### src/rtl/vga_scanout.sv
// vga_scanout: 640x480@60 timing with a framebuffer-backed grey image.
// Ports: clk/rst, enable, image_select, mem_* (1-cycle read), hsync/vsync,
// rgb_out, frame_start. Optional SCANOUT_BORDER_EN: white ring around image.
module vga_scanout #(
  parameter int IMG_W = 256,
  parameter int IMG_H = 256,
  parameter int X0    = 192,
  parameter int Y0    = 112,
  parameter int AW    = 16,
  parameter int BASE0 = 0,
  parameter int BASE1 = 16384
) (
  input  logic          clk,
  input  logic          rst,
  input  logic          enable,
  input  logic          image_select,
  output logic [AW-1:0] mem_addr,
  output logic          mem_rd_en,
  input  logic [31:0]   mem_rdata,
  output logic          hsync,
  output logic          vsync,
  output logic [23:0]   rgb_out,
  output logic          frame_start
);

  localparam logic [31:0] XL = 32'(X0);
  localparam logic [31:0] XR = 32'(X0 + IMG_W);
  localparam logic [31:0] YT = 32'(Y0);
  localparam logic [31:0] YB = 32'(Y0 + IMG_H);
  localparam logic [31:0] WQ = 32'(IMG_W / 4);

  logic [9:0]    hc, vc;
  logic          en_lat, sel_lat;
  logic          en_cur, sel_cur;
  logic          at_org, vis, in_img;
  logic [31:0]   h, v, dx, dy;
  logic [31:0]   base_cur, offset;
  logic [AW-1:0] addr_calc, addr_q;

  logic          show1, hs1, vs1, fs1;
  logic [1:0]    lane1;
  logic [7:0]    pixel;
  logic [23:0]   rgb_next;

  assign at_org = (hc == 10'd0) && (vc == 10'd0);

  // Frame controls take effect from pixel (0,0) itself.
  assign en_cur  = at_org ? enable : en_lat;
  assign sel_cur = at_org ? image_select : sel_lat;

  assign h   = 32'(hc);
  assign v   = 32'(vc);
  assign vis = (hc < 10'd640) && (vc < 10'd480);

  assign in_img = (h >= XL) && (h < XR) &&
                  (v >= YT) && (v < YB);

  assign dx       = h - XL;
  assign dy       = v - YT;
  assign base_cur = sel_cur ? 32'(BASE1) : 32'(BASE0);
  assign offset   = dy * WQ + (dx >> 2);
  assign addr_calc = AW'(base_cur + offset);

  assign mem_rd_en = rst & in_img & en_cur;
  assign mem_addr  = mem_rd_en ? addr_calc : addr_q;

  always_ff @(posedge clk or negedge rst) begin
    if (!rst) begin
      hc      <= '0;
      vc      <= '0;
      en_lat  <= 1'b0;
      sel_lat <= 1'b0;
      addr_q  <= '0;
    end else begin
      en_lat  <= en_cur;
      sel_lat <= sel_cur;
      addr_q  <= mem_addr;
      if (hc == 10'd799) begin
        hc <= '0;
        vc <= (vc == 10'd524) ? 10'd0 : vc + 10'd1;
      end else begin
        hc <= hc + 10'd1;
      end
    end
  end

  assign pixel = mem_rdata[{lane1, 3'b000} +: 8];

`ifdef SCANOUT_BORDER_EN
  logic ring, bord1;

  assign ring = (h + 32'd1 >= XL) && (h <= XR) &&
                (v + 32'd1 >= YT) && (v <= YB) &&
                !in_img;

  always_ff @(posedge clk or negedge rst) begin
    if (!rst) bord1 <= 1'b0;
    else      bord1 <= ring & en_cur & vis;
  end

  always_comb begin
    rgb_next = '0;
    unique case (1'b1)
      show1:   rgb_next = {3{pixel}};
      bord1:   rgb_next = 24'hFFFFFF;
      default: rgb_next = '0;
    endcase
  end
`else
  always_comb begin
    rgb_next = '0;
    if (show1) rgb_next = {3{pixel}};
  end
`endif

  always_ff @(posedge clk or negedge rst) begin
    if (!rst) begin
      show1       <= 1'b0;
      lane1       <= 2'd0;
      hs1         <= 1'b1;
      vs1         <= 1'b1;
      fs1         <= 1'b0;
      hsync       <= 1'b1;
      vsync       <= 1'b1;
      frame_start <= 1'b0;
      rgb_out     <= '0;
    end else begin
      show1       <= mem_rd_en & vis;
      lane1       <= dx[1:0];
      hs1         <= !((hc >= 10'd656) && (hc <= 10'd751));
      vs1         <= !((vc >= 10'd490) && (vc <= 10'd491));
      fs1         <= at_org;
      hsync       <= hs1;
      vsync       <= vs1;
      frame_start <= fs1;
      rgb_out     <= rgb_next;
    end
  end

endmodule

### config.mk
export PLATFORM = asap7
export DESIGN_NAME = vga_scanout
export DESIGN_NICKNAME = d
export VERILOG_FILES = /design/src/rtl/vga_scanout.sv
export SDC_FILE = /design/constraint.sdc
export NUM_CORES = 1
export LEC_CHECK = 0
export BUFFER_PORTS_ARGS = -buffer_cell BUFx2_ASAP7_75t_R
export CORE_MARGIN = 1
export CORE_UTILIZATION = 45
export CORNER = WC
export DETAILED_ROUTE_END_ITERATION = 8
export PLACE_DENSITY = 0.79
export SLEW_MARGIN = 15
export SYNTH_ARGS = -nofsm -noshare
export SYNTH_HDL_FRONTEND = slang
export SYNTH_SLANG_ARGS = --single-unit
### constraint.sdc
# times in ps, capacitances in fF
create_clock -name clk -period 880 [get_ports clk]
set_input_delay 132 -clock clk [delete_from_list [all_inputs] [get_ports clk]]
set_output_delay 132 -clock clk [all_outputs]
set_load 1 [all_outputs]
Word-level counts from Yosys, hierarchy flattened
Cells that the tools add are included.
- register bits after elaboration: 71
- output and inout port bits: 44
- equality and inequality tests: 2
- muxes and demuxes: 7
- add/subtract/negate cells: 6
- bitwise operators: 3
- $lt $le $gt $ge: 10
- shifts and indexed selects: 1
- reduce and logical (&&, ||, !) cells: 11
- operators with widths (cell ; count):
    $shiftx A32 B6 Y8 ; 1
    $lt A10 B9 Y1 const B ; 3
    $mux W24 ; 1
    $add A10 B1 Y10 const B ; 2
    $eq A10 B10 Y1 const B ; 2
    $logic_not A10 Y1 ; 2
    $mux W10 ; 2
    $add A15 B16 Y16 ; 1
    $add A16 B9 Y16 ; 1
    $mux W16 ; 1
    $mux W15 ; 1
    $sub A10 B8 Y11 const B ; 1
    $ge A10 B10 Y1 const B ; 1
    $ge A10 B7 Y1 const B ; 1
    $ge A10 B8 Y1 const B ; 1
    $ge A10 B9 Y1 const B ; 1
    $le A10 B10 Y1 const B ; 1
    $le A10 B9 Y1 const B ; 1
    $lt A10 B10 Y1 const B ; 1
    $sub A10 B7 Y10 const B ; 1
    $logic_and A1 B1 Y1 ; 7
    $and A1 B1 Y1 ; 3
    $logic_not A1 Y1 ; 2
    $mux W1 ; 2

Logic depth before layout (Yosys ltp)
Gate-level depths: netlist of the first run.
- word-level depth: 7
- depth in mapped cells: 11
- gate-level depth less buffers: 10

Worst setup path after synthesis of the first run
Ideal clock, no wire load.
- path type: register to output
- start point: reg hc[6]
- end point: out mem_addr[11]
- data required time: 748.0 ps
- setup slack: 156.7 ps
- path buffers: 1
- stages on the path, launching flop included: 12
- data arrival time: 591.3 ps
- cells stage by stage: DFFASRHQNx1 -> OA21x2 -> BUFx2 -> XNOR2x2 -> XNOR2x2 -> OR2x2 -> FAx1 -> INVx1 -> AO32x1 -> OA22x2 -> XOR2x2 -> OA21x2
- cells in the longest elaborated chain, start to end: 7
- elaborated cells between the ends (all ways): 14
- those cells by class: 3 x add/sub; 2 x order compare; 2 x mux; 2 x bitwise; 5 x reduce/logical
- RTL lines (element ; RTL line ; text):
    from (decl) ; 32 ; logic [9:0] hc, vc;
    from (signal assigned) ; 82 ; hc <= hc + 10'd1;
    branches (longest 6 deep; another with $add A16 B9 Y16) ; n/a ;
    $mux W16 (*) ; 65 ; assign mem_addr = mem_rd_en ? addr_calc : addr_q;
    to (decl) ; 17 ; output logic [AW-1:0] mem_addr,
Mark *: on every way between the ends.

Final worst setup path of the first run
- start point: reg hc[7]
- end point: out mem_addr[11]
Same word-level chain as after synthesis.

==> flow_summary.ini, run 1 <==
[outcome]
outcome = finished, final reports clean

[power]
p_leak_nw = 608
peakVddDrop_v = 0.000551
p_per_area_nw_per_um2 = 1340

[route]
dr.first_iter.drc_count = 70
drt_wl_total_microns = 855
drc = 0
wl_per_cell_microns = 1.66
dr.pass1.iters = 4
drtAntennaViolNets = 0
via_per_inst = 6.21
num_vias = 3192

[synthesis]
ys_top_cells_by_area = DFFASRHQNx1 44%, BUFx2 6.5%, INVx1 4.5%, XNOR2x2 4.4%, NAND2x1 4.3%
syn_area_sq_um = 47.3
yosysUniqueCellTypes = 33
synth_cells = 338
yosys.area.top_type = DFFASRHQNx1
synth_comb_area_leader = simple AND/OR/NAND/NOR gates
synth_ff_type = DFFASRHQNx1
synth-seq-area-share = 0.440
synth_fa_ha_area_frac = 0.00431
ys_ff_latch = 55
yosysTopAreaCellShare = 0.440
synth_compound_area_frac = 0.156
synthSimpleGateAreaFrac = 0.207
post_synth.cell_area_avg_sq_um = 0.140
async_flop_share = 1.00
synthXorXnorAreaFrac = 0.0745
synth_common_cells = 55 x DFFASRHQNx1, 49 x INVx1, 42 x BUFx2
yosysMostFrequentCell = DFFASRHQNx1
yosysWarningCount = 1

[critical_path]
end_kind = output pin
critical_path_required_ps = 748
crit_type = reg2out
cp.arrival_ps = 695
crit_fanout = 7
start_kind = register

[global_route]
grt_max_degree = 30
grt.overflow.total = 0
grt_pass1_wl_microns = 1370
grt_pass1_vias = 3015
grtUsageTotal = 0.0692

[placed_design]
place.gp.congestion = 0.519
dpl_cell_area_sq_um = 54.7
portBuffers = 79
place_hpwl_microns = 676

[sta]
finalSetupViolations = 0
hold_slack_ps = 44.9
finalSetupTns_ps = 0
fin_crit_ps = 827
skew_ps = 10.3
slew_headroom = 0.388
hold_viol_final = 0
worst_pin_slew_ps = 196
report.final.slew_viol_count = 0
fmax_mhz = 1210
rsz0062_at_grt = no
finalCritPeriodShare = 0.940

[layout]
nNetsFinal = 477
drive_gt1_frac = 0.414
n_antenna_cell = 0
areaGrowthSynthToFinish_pct = 17.4
design_area_sq_um = 55.6

[clocking]
cts-resized-gates = 0
clkSlewWorstSetupHoldPaths_ps = 71
cts_max_path_buffers = 2
cts_root_buffer = BUFx2
cts_tree = done
postCtsSetupBuffers = 0
htreeDepth = 2
cts_sinks = 55
cts_buffers = 5
insertion_delay_ps = 88
ctsHoldBuffers = 0

[floorplanning]
fp.dieW_microns = 12.3
pin_count = 80
core_sq_um = 102
rows = 37
die_h_microns = 12.3
dieArea_sq_um = 150
start_util = 0.464

[min_path]
hold_path.class = in2async

[job]
drv_cap = 0
[critical path, stage by stage, from the launching register on]
cell	delay [ps]
DFFASRHQNx1	107
OA21x2	61
XNOR2x2	55
XNOR2x2	57
OR2x2	39
FAx1	43
INVx1	29
AO32x1	50
OA22x2	49
XOR2x2	53
OA21x2	32
BUFx2	30
[where the power goes]
group	internal [mW]	switching (mW)	total [mW]	leakage, nW
sequential	0.0392	0.000342	0.0397	124
combinational	0.00437	0.00457	0.00941	474
clock	0.00834	0.0172	0.0255	10.1
total	0.0519	0.0221	0.0746	608
[state kept, by name, summed over array words and instances, names as in the netlist, 2 cells and up]
register,cells
addr_q,16
rgb_out,8
vc,10
hc,10
lane1,2
[cells in the final DEF, fill, tap and decap left out, types with 4 or more instances in the layout]
cell type    netlist  layout
AND2x2            22      22
AND3x1             7       7
AND4x1             5       5
AND5x1             4       4
AO21x1            11      11
AOI21x1            7       7
BUFx2             42      88
DFFASRHQNx1       55      55
INVx1             49      49
NAND2x1           23      23
NAND3x1            4       4
OA211x2           17      17
OA21x2            13      13
OAI21x1            7       7
OR2x2              7       7
OR3x1              9       9
OR4x1              9       9
OR5x1              5       5
TIEHIx1            1      55
XNOR2x2           13      13
XOR2x2             9       9
[logic make-up (layout without fill, tap and decap cells)]
kind of cell,Yosys count,after routing
other,1,55
adder cells (fa/ha/maj),1,1
flip-flops,55,55
XOR/XNOR,22,22
buffers and inverters,95,143
AND/OR/NAND/NOR,101,101
AO/OA/AOI/OAI,63,63
[routing by layer]
metal,global-route usage,wire [microns]
M6,0,0
M4,0.0219,89
M2,0.155,295
M7,0,0
M3,0.134,414
M5,0.0304,56
[per-stage QoR]
step	utilization	setup WS, ps	std cells	power [mW]
floorplan	-	157	392	0.0460
global placement	0.536	172	505	0.0503
detailed placement	0.536	165	505	0.0503
CTS	0.543	51.5	512	0.0751
global route	0.545	29.9	514	0.0775
finish	0.545	52.8	514	0.0746
[cell type report]
class / instances / area [sq um]
Clock buffer: 6 / 0.539
Clock inverter: 1 / 0.117
Fill cell: 518 / 46.4
Inverter: 50 / 2.20
Multi-Input combinational cell: 187 / 20.9
Sequential cell: 55 / 20.8
Tap cell: 74 / 2.16
Tie cell: 55 / 2.41
Timing Repair Buffer: 86 / 6.40
[path summary, 6_finish.rpt]
kind | cells after the start | from | endpoint | slack (ps)
worst max-delay path | 11 | hc[7]$_DFF_PN0_ | mem_addr[11] | 53
worst min-delay path | 1 | rst | vc[6]$_DFFE_PN0P_ | 45
worst max register to register | 10 | hc[7]$_DFF_PN0_ | addr_q[11]$_DFF_PN0_ | 278
worst min register to register | 1 | vs1$_DFF_PN1_ | vsync$_DFF_PN1_ | 57
max in group asynchronous | 2 | rst | hsync$_DFF_PN1_ | 609
min in group clk | 1 | vs1$_DFF_PN1_ | vsync$_DFF_PN1_ | 57
Note: power is estimated with default switching activity, not from simulation.
==> run 2, diff against run 1 <==
--- a/config.mk
+++ b/config.mk
@@ -11,6 +11,7 @@
 export CORNER = WC
 export DETAILED_ROUTE_END_ITERATION = 8
 export PLACE_DENSITY = 0.79
+export REMOVE_ABC_BUFFERS = 1
 export SLEW_MARGIN = 15
 export SYNTH_ARGS = -nofsm -noshare
 export SYNTH_HDL_FRONTEND = slang
==> flow_summary.ini, run 2 (same netlist as run 1, synthesis figures left out) <==
[critical_path]
critical_path.endpoint = mem_addr[11]
critPathSlowestCell = DFFASRHQNx1
ff2ff_path_depth = 10
crit_fanout = 7
cp.arrival_ps = 694
start_kind = register
r2r-start = hc[7]$_DFF_PN0_
crit_type = reg2out
path_cells = OA21x2, XNOR2x2, XNOR2x2, OR2x2, FAx1, INVx1, AO32x1, OA22x2, XOR2x2, OA21x2, BUFx2
critical_path_required_ps = 748
slowest_delay_ps = 107
critPathLaunch = hc[7]$_DFF_PN0_
end_kind = output pin
rrSetupSlack_ps = 281
r2r-end = addr_q[11]$_DFF_PN0_

[route]
dr.first_iter.drc_count = 101
num_vias = 3248
wl_per_cell_microns = 1.69
dr.pass1.iters = 4
drc = 0
via_per_inst = 6.32
drt_wl_total_microns = 868
drtAntennaViolNets = 0

[sta]
finalSetupTns_ps = 0
fmax_mhz = 1210
report.final.slew_viol_count = 0
finalCritPeriodShare = 0.939
hold_viol_final = 0
rsz0062_at_grt = no
skew_ps = 13.0
slew_headroom = 0.405
worst_pin_slew_ps = 190
finalSetupViolations = 0
fin_crit_ps = 826

[global_route]
grt.overflow.total = 0
grt_max_degree = 40
grt_pass1_wl_microns = 1400
grt_pass1_vias = 3068
grtUsageTotal = 0.0701

[clocking]
cts_max_path_buffers = 2
cts_buffers = 5
insertion_delay_ps = 92
clkSlewWorstSetupHoldPaths_ps = 82
ctsHoldBuffers = 0
cts_root_buffer = BUFx2
htreeDepth = 2
postCtsSetupBuffers = 0
cts_sinks = 55
cts_tree = done
cts-resized-gates = 0

[power]
peakVddDrop_v = 0.000649
p_leak_nw = 605
power_mw = 0.0782
p_per_area_nw_per_um2 = 1400

[floorplanning]
rows = 37
start_util = 0.464
dieArea_sq_um = 150
pin_count = 80
die_h_microns = 12.3
core_sq_um = 102
fp.dieW_microns = 12.3

[layout]
regMostFlops = addr_q
drive_gt1_frac = 0.414
largest_reg_flops = 16
final_common_cell = BUFx2
layout_common_cells = 88 x BUFx2, 55 x DFFASRHQNx1, 55 x TIEHIx1
largestRegisters = addr_q (16), hc (10), vc (10)
n_antenna_cell = 0
fillerInstances = 533
nNetsFinal = 476
areaGrowthSynthToFinish_pct = 17.8

[placed_design]
place_hpwl_microns = 676
place.gp.congestion = 0.548
portBuffers = 79

[min_path]
hold_path.class = in2async

[job]
drv_cap = 0

[outcome]
outcome = finished, final reports clean
[run 2: cell type report]
type | count | area, sq um | area share
Clock buffer | 6 | 0.569 | 0.0102
Clock inverter | 2 | 0.423 | 0.00758
Inverter | 50 | 2.20 | 0.0395
Multi-Input combinational cell | 187 | 20.9 | 0.375
Sequential cell | 55 | 20.8 | 0.374
Tap cell | 74 | 2.16 | 0.0387
Tie cell | 55 | 2.41 | 0.0431
Timing Repair Buffer | 85 | 6.23 | 0.112
[run 2: worst min-delay path by stage]
stage / from / endpoint / slack [ps] / depth (start not counted)
2_1_floorplan: fs1$_DFF_PN0_ / frame_start$_DFF_PN0_ / 67 / 1
3_3_place_gp: hs1$_DFF_PN1_ / hsync$_DFF_PN1_ / 68 / 1
3_5_place_dp: hs1$_DFF_PN1_ / hsync$_DFF_PN1_ / 69 / 1
4_1_cts: rst / vc[3]$_DFFE_PN0P_ / 26 / 1
5_1_grt: rst / vc[2]$_DFFE_PN0P_ / 24 / 1
6_report: rst / vc[2]$_DFFE_PN0P_ / 26 / 1
[run 2: routing by layer]
layer | global-route usage | wire [microns]
M7 | 0 | 0
M6 | 0 | 0
M5 | 0.0312 | 55
M4 | 0.0166 | 79
M3 | 0.143 | 423
M2 | 0.153 | 309
[run 2: report_power, final]
part / switching [mW] / total (mW) / leakage (nW) / internal (mW)
clock: 0.0191 / 0.0290 / 12.6 / 0.00988
combinational: 0.00458 / 0.00943 / 469 / 0.00438
sequential: 0.000361 / 0.0397 / 124 / 0.0392
total: 0.0241 / 0.0782 / 605 / 0.0535
[run 2: metrics by stage]
stage,util,std cells,area (sq um),setup WS (ps),hold slack (ps)
global route,0.547,514,55.8,32.1,24.4
floorplan,-,347,46.4,124,67.2
CTS,0.547,514,55.8,52.0,26.4
detailed placement,0.537,506,54.8,166,68.5
global placement,0.537,506,54.8,174,68.1
finish,0.547,514,55.8,53.7,26.5
[run 2: critical path, delay by kind of cell (launching register included)]
family	cells	cell delay [ps]
AOI/OAI and AO/OA	4	192
and+or+nand+nor	1	39
buffers and inverters	2	58
DFF	1	107
xor gates and xnor gates	3	165
adders and majority gates	1	43
==> run 3, diff against run 2 <==
--- a/config.mk
+++ b/config.mk
@@ -6,13 +6,15 @@
 export NUM_CORES = 1
 export LEC_CHECK = 0
 export BUFFER_PORTS_ARGS = -buffer_cell BUFx2_ASAP7_75t_R
+export CELL_PAD_IN_SITES_DETAIL_PLACEMENT = 0
+export CELL_PAD_IN_SITES_GLOBAL_PLACEMENT = 1
 export CORE_MARGIN = 1
-export CORE_UTILIZATION = 45
+export CORE_UTILIZATION = 35
 export CORNER = WC
 export DETAILED_ROUTE_END_ITERATION = 8
-export PLACE_DENSITY = 0.79
+export PLACE_DENSITY = 0.78
 export REMOVE_ABC_BUFFERS = 1
-export SLEW_MARGIN = 15
+export SLEW_MARGIN = 20
 export SYNTH_ARGS = -nofsm -noshare
 export SYNTH_HDL_FRONTEND = slang
 export SYNTH_SLANG_ARGS = --single-unit
==> flow_summary.ini, run 3 (same netlist as run 1, synthesis figures left out) <==
[outcome]
outcome = finished, final reports clean

[floorplanning]
die_h_microns = 13.6
start_util = 0.361
rows = 42
fp.dieW_microns = 13.6
pin_count = 80
core_sq_um = 131
dieArea_sq_um = 186

[sta]
finalSetupViolations = 0
hold_slack_ps = 43.2
finalSetupTns_ps = 0
rsz0062_at_grt = no
fin_crit_ps = 822
fmax_mhz = 1220
hold_viol_final = 0
report.final.slew_viol_count = 0
finalCritPeriodShare = 0.934
worst_pin_slew_ps = 216
skew_ps = 7.19
slew_headroom = 0.324

[layout]
areaGrowthSynthToFinish_pct = 18.9
largestRegisters = addr_q (16), hc (10), vc (10)
final_common_cell = BUFx2
nNetsFinal = 477
final_util = 0.430
largest_reg_flops = 16
regMostFlops = addr_q
layout_common_cells = 83 x BUFx2, 55 x DFFASRHQNx1, 55 x TIEHIx1
drive_gt1_frac = 0.415
design_area_sq_um = 56.3
n_antenna_cell = 0
fin_cells = 525

[power]
p_per_area_nw_per_um2 = 1410
peakVddDrop_v = 0.000514
p_leak_nw = 612

[route]
drc = 0
drt_wl_total_microns = 872
num_vias = 3217
dr.first_iter.drc_count = 53
drtAntennaViolNets = 0
wl_per_cell_microns = 1.66
dr.pass1.iters = 4
via_per_inst = 6.13

[critical_path]
critical_path_required_ps = 748
r2r-end = addr_q[11]$_DFF_PN0_
start_kind = register
crit_fanout = 7
cp.arrival_ps = 690
path_buf_inv = 2
end_kind = output pin
critPathLaunch = hc[6]$_DFF_PN0_
crit_cells = 11
critPathSlowestCell = DFFASRHQNx1
r2r-start = hc[6]$_DFF_PN0_
slowest_delay_ps = 102
rrSetupSlack_ps = 280
ff2ff_path_depth = 10
crit_type = reg2out
cp_top_family = compound AO/OA/AOI/OAI gates
path_cells = OA21x2, XNOR2x2, XNOR2x2, OR2x2, FAx1, INVx1, AO32x1, OA22x2, XOR2x2, OA21x2, BUFx2

[global_route]
grt.overflow.total = 0
grt_pass1_wl_microns = 1390
grt_max_degree = 33
grt_pass1_vias = 2980
grtUsageTotal = 0.0581

[placed_design]
portBuffers = 79
place.gp.congestion = 0.542
dpl_cell_area_sq_um = 55.2
dp_cells = 517
place_hpwl_microns = 690

[clocking]
ctsHoldBuffers = 0
cts-resized-gates = 0
cts_root_buffer = BUFx4
postCtsSetupBuffers = 0
cts_sinks = 55
insertion_delay_ps = 88
cts_tree = done
clkSlewWorstSetupHoldPaths_ps = 50
cts_buffers = 5
cts_max_path_buffers = 2
htreeDepth = 2

[job]
drv_cap = 0

[min_path]
hold_path.class = in2async
## run 3: cell types whose count changed in the layout (fill, tap and decap cells not counted), sizes merged
cell / previous run / this run
INV: 51 / 52
## run 3: power by group
group	switching, mW	internal (mW)	total (mW)	leakage [nW]
combinational	0.00453	0.00436	0.00937	474
clock	0.0200	0.0102	0.0302	14.2
sequential	0.000349	0.0392	0.0397	124
total	0.0249	0.0538	0.0793	612
## run 3: final cells by class
type	instances	area, sq um
clock buffers	5	0.510
clock inverters	3	0.554
fillers	665	74.8
inverters	50	2.20
multi-input cells	187	20.9
flip-flops and latches	55	20.8
well taps	84	2.45
tie cells	55	2.41
repair buffers	86	6.40
## run 3: worst max-delay path by stage
stage / end
floorplan: mem_addr[11]
global placement: mem_addr[11]
detailed placement: mem_addr[11]
CTS: mem_addr[11]
global route: mem_addr[11]
finish: mem_addr[11]
## run 3: per-stage QoR
step / setup slack, ps / power, mW
2_1_floorplan: 124 / 0.0459
3_3_place_gp: 171 / 0.0503
3_5_place_dp: 164 / 0.0504
4_1_cts: 57.9 / 0.0802
5_1_grt: 38.9 / 0.0823
6_report: 58.0 / 0.0793
## run 3: worst register-to-register path: stages (launching register included)
cell,delay [ps]
DFFASRHQNx1,102
OA21x2,60
XNOR2x2,56
XNOR2x2,57
OR2x2,39
FAx1,44
INVx1,29
AO32x1,51
OA22x2,49
XOR2x2,53
OA21x2,32
## run 3: metal layers
| layer | up-vias | part of all wire | GRT usage | routed length, microns |
|---|---|---|---|---|
| M4 | 53 | 0.093 | 0.0192 | 81 |
| M3 | 171 | 0.47 | 0.114 | 412 |
| M7 | - | 0 | 0 | 0 |
| M1 | 1232 | - | - | - |
| M5 | 0 | 0.063 | 0.0229 | 55 |
| M2 | 1761 | 0.37 | 0.129 | 323 |
| M6 | 0 | 0 | 0 | 0 |
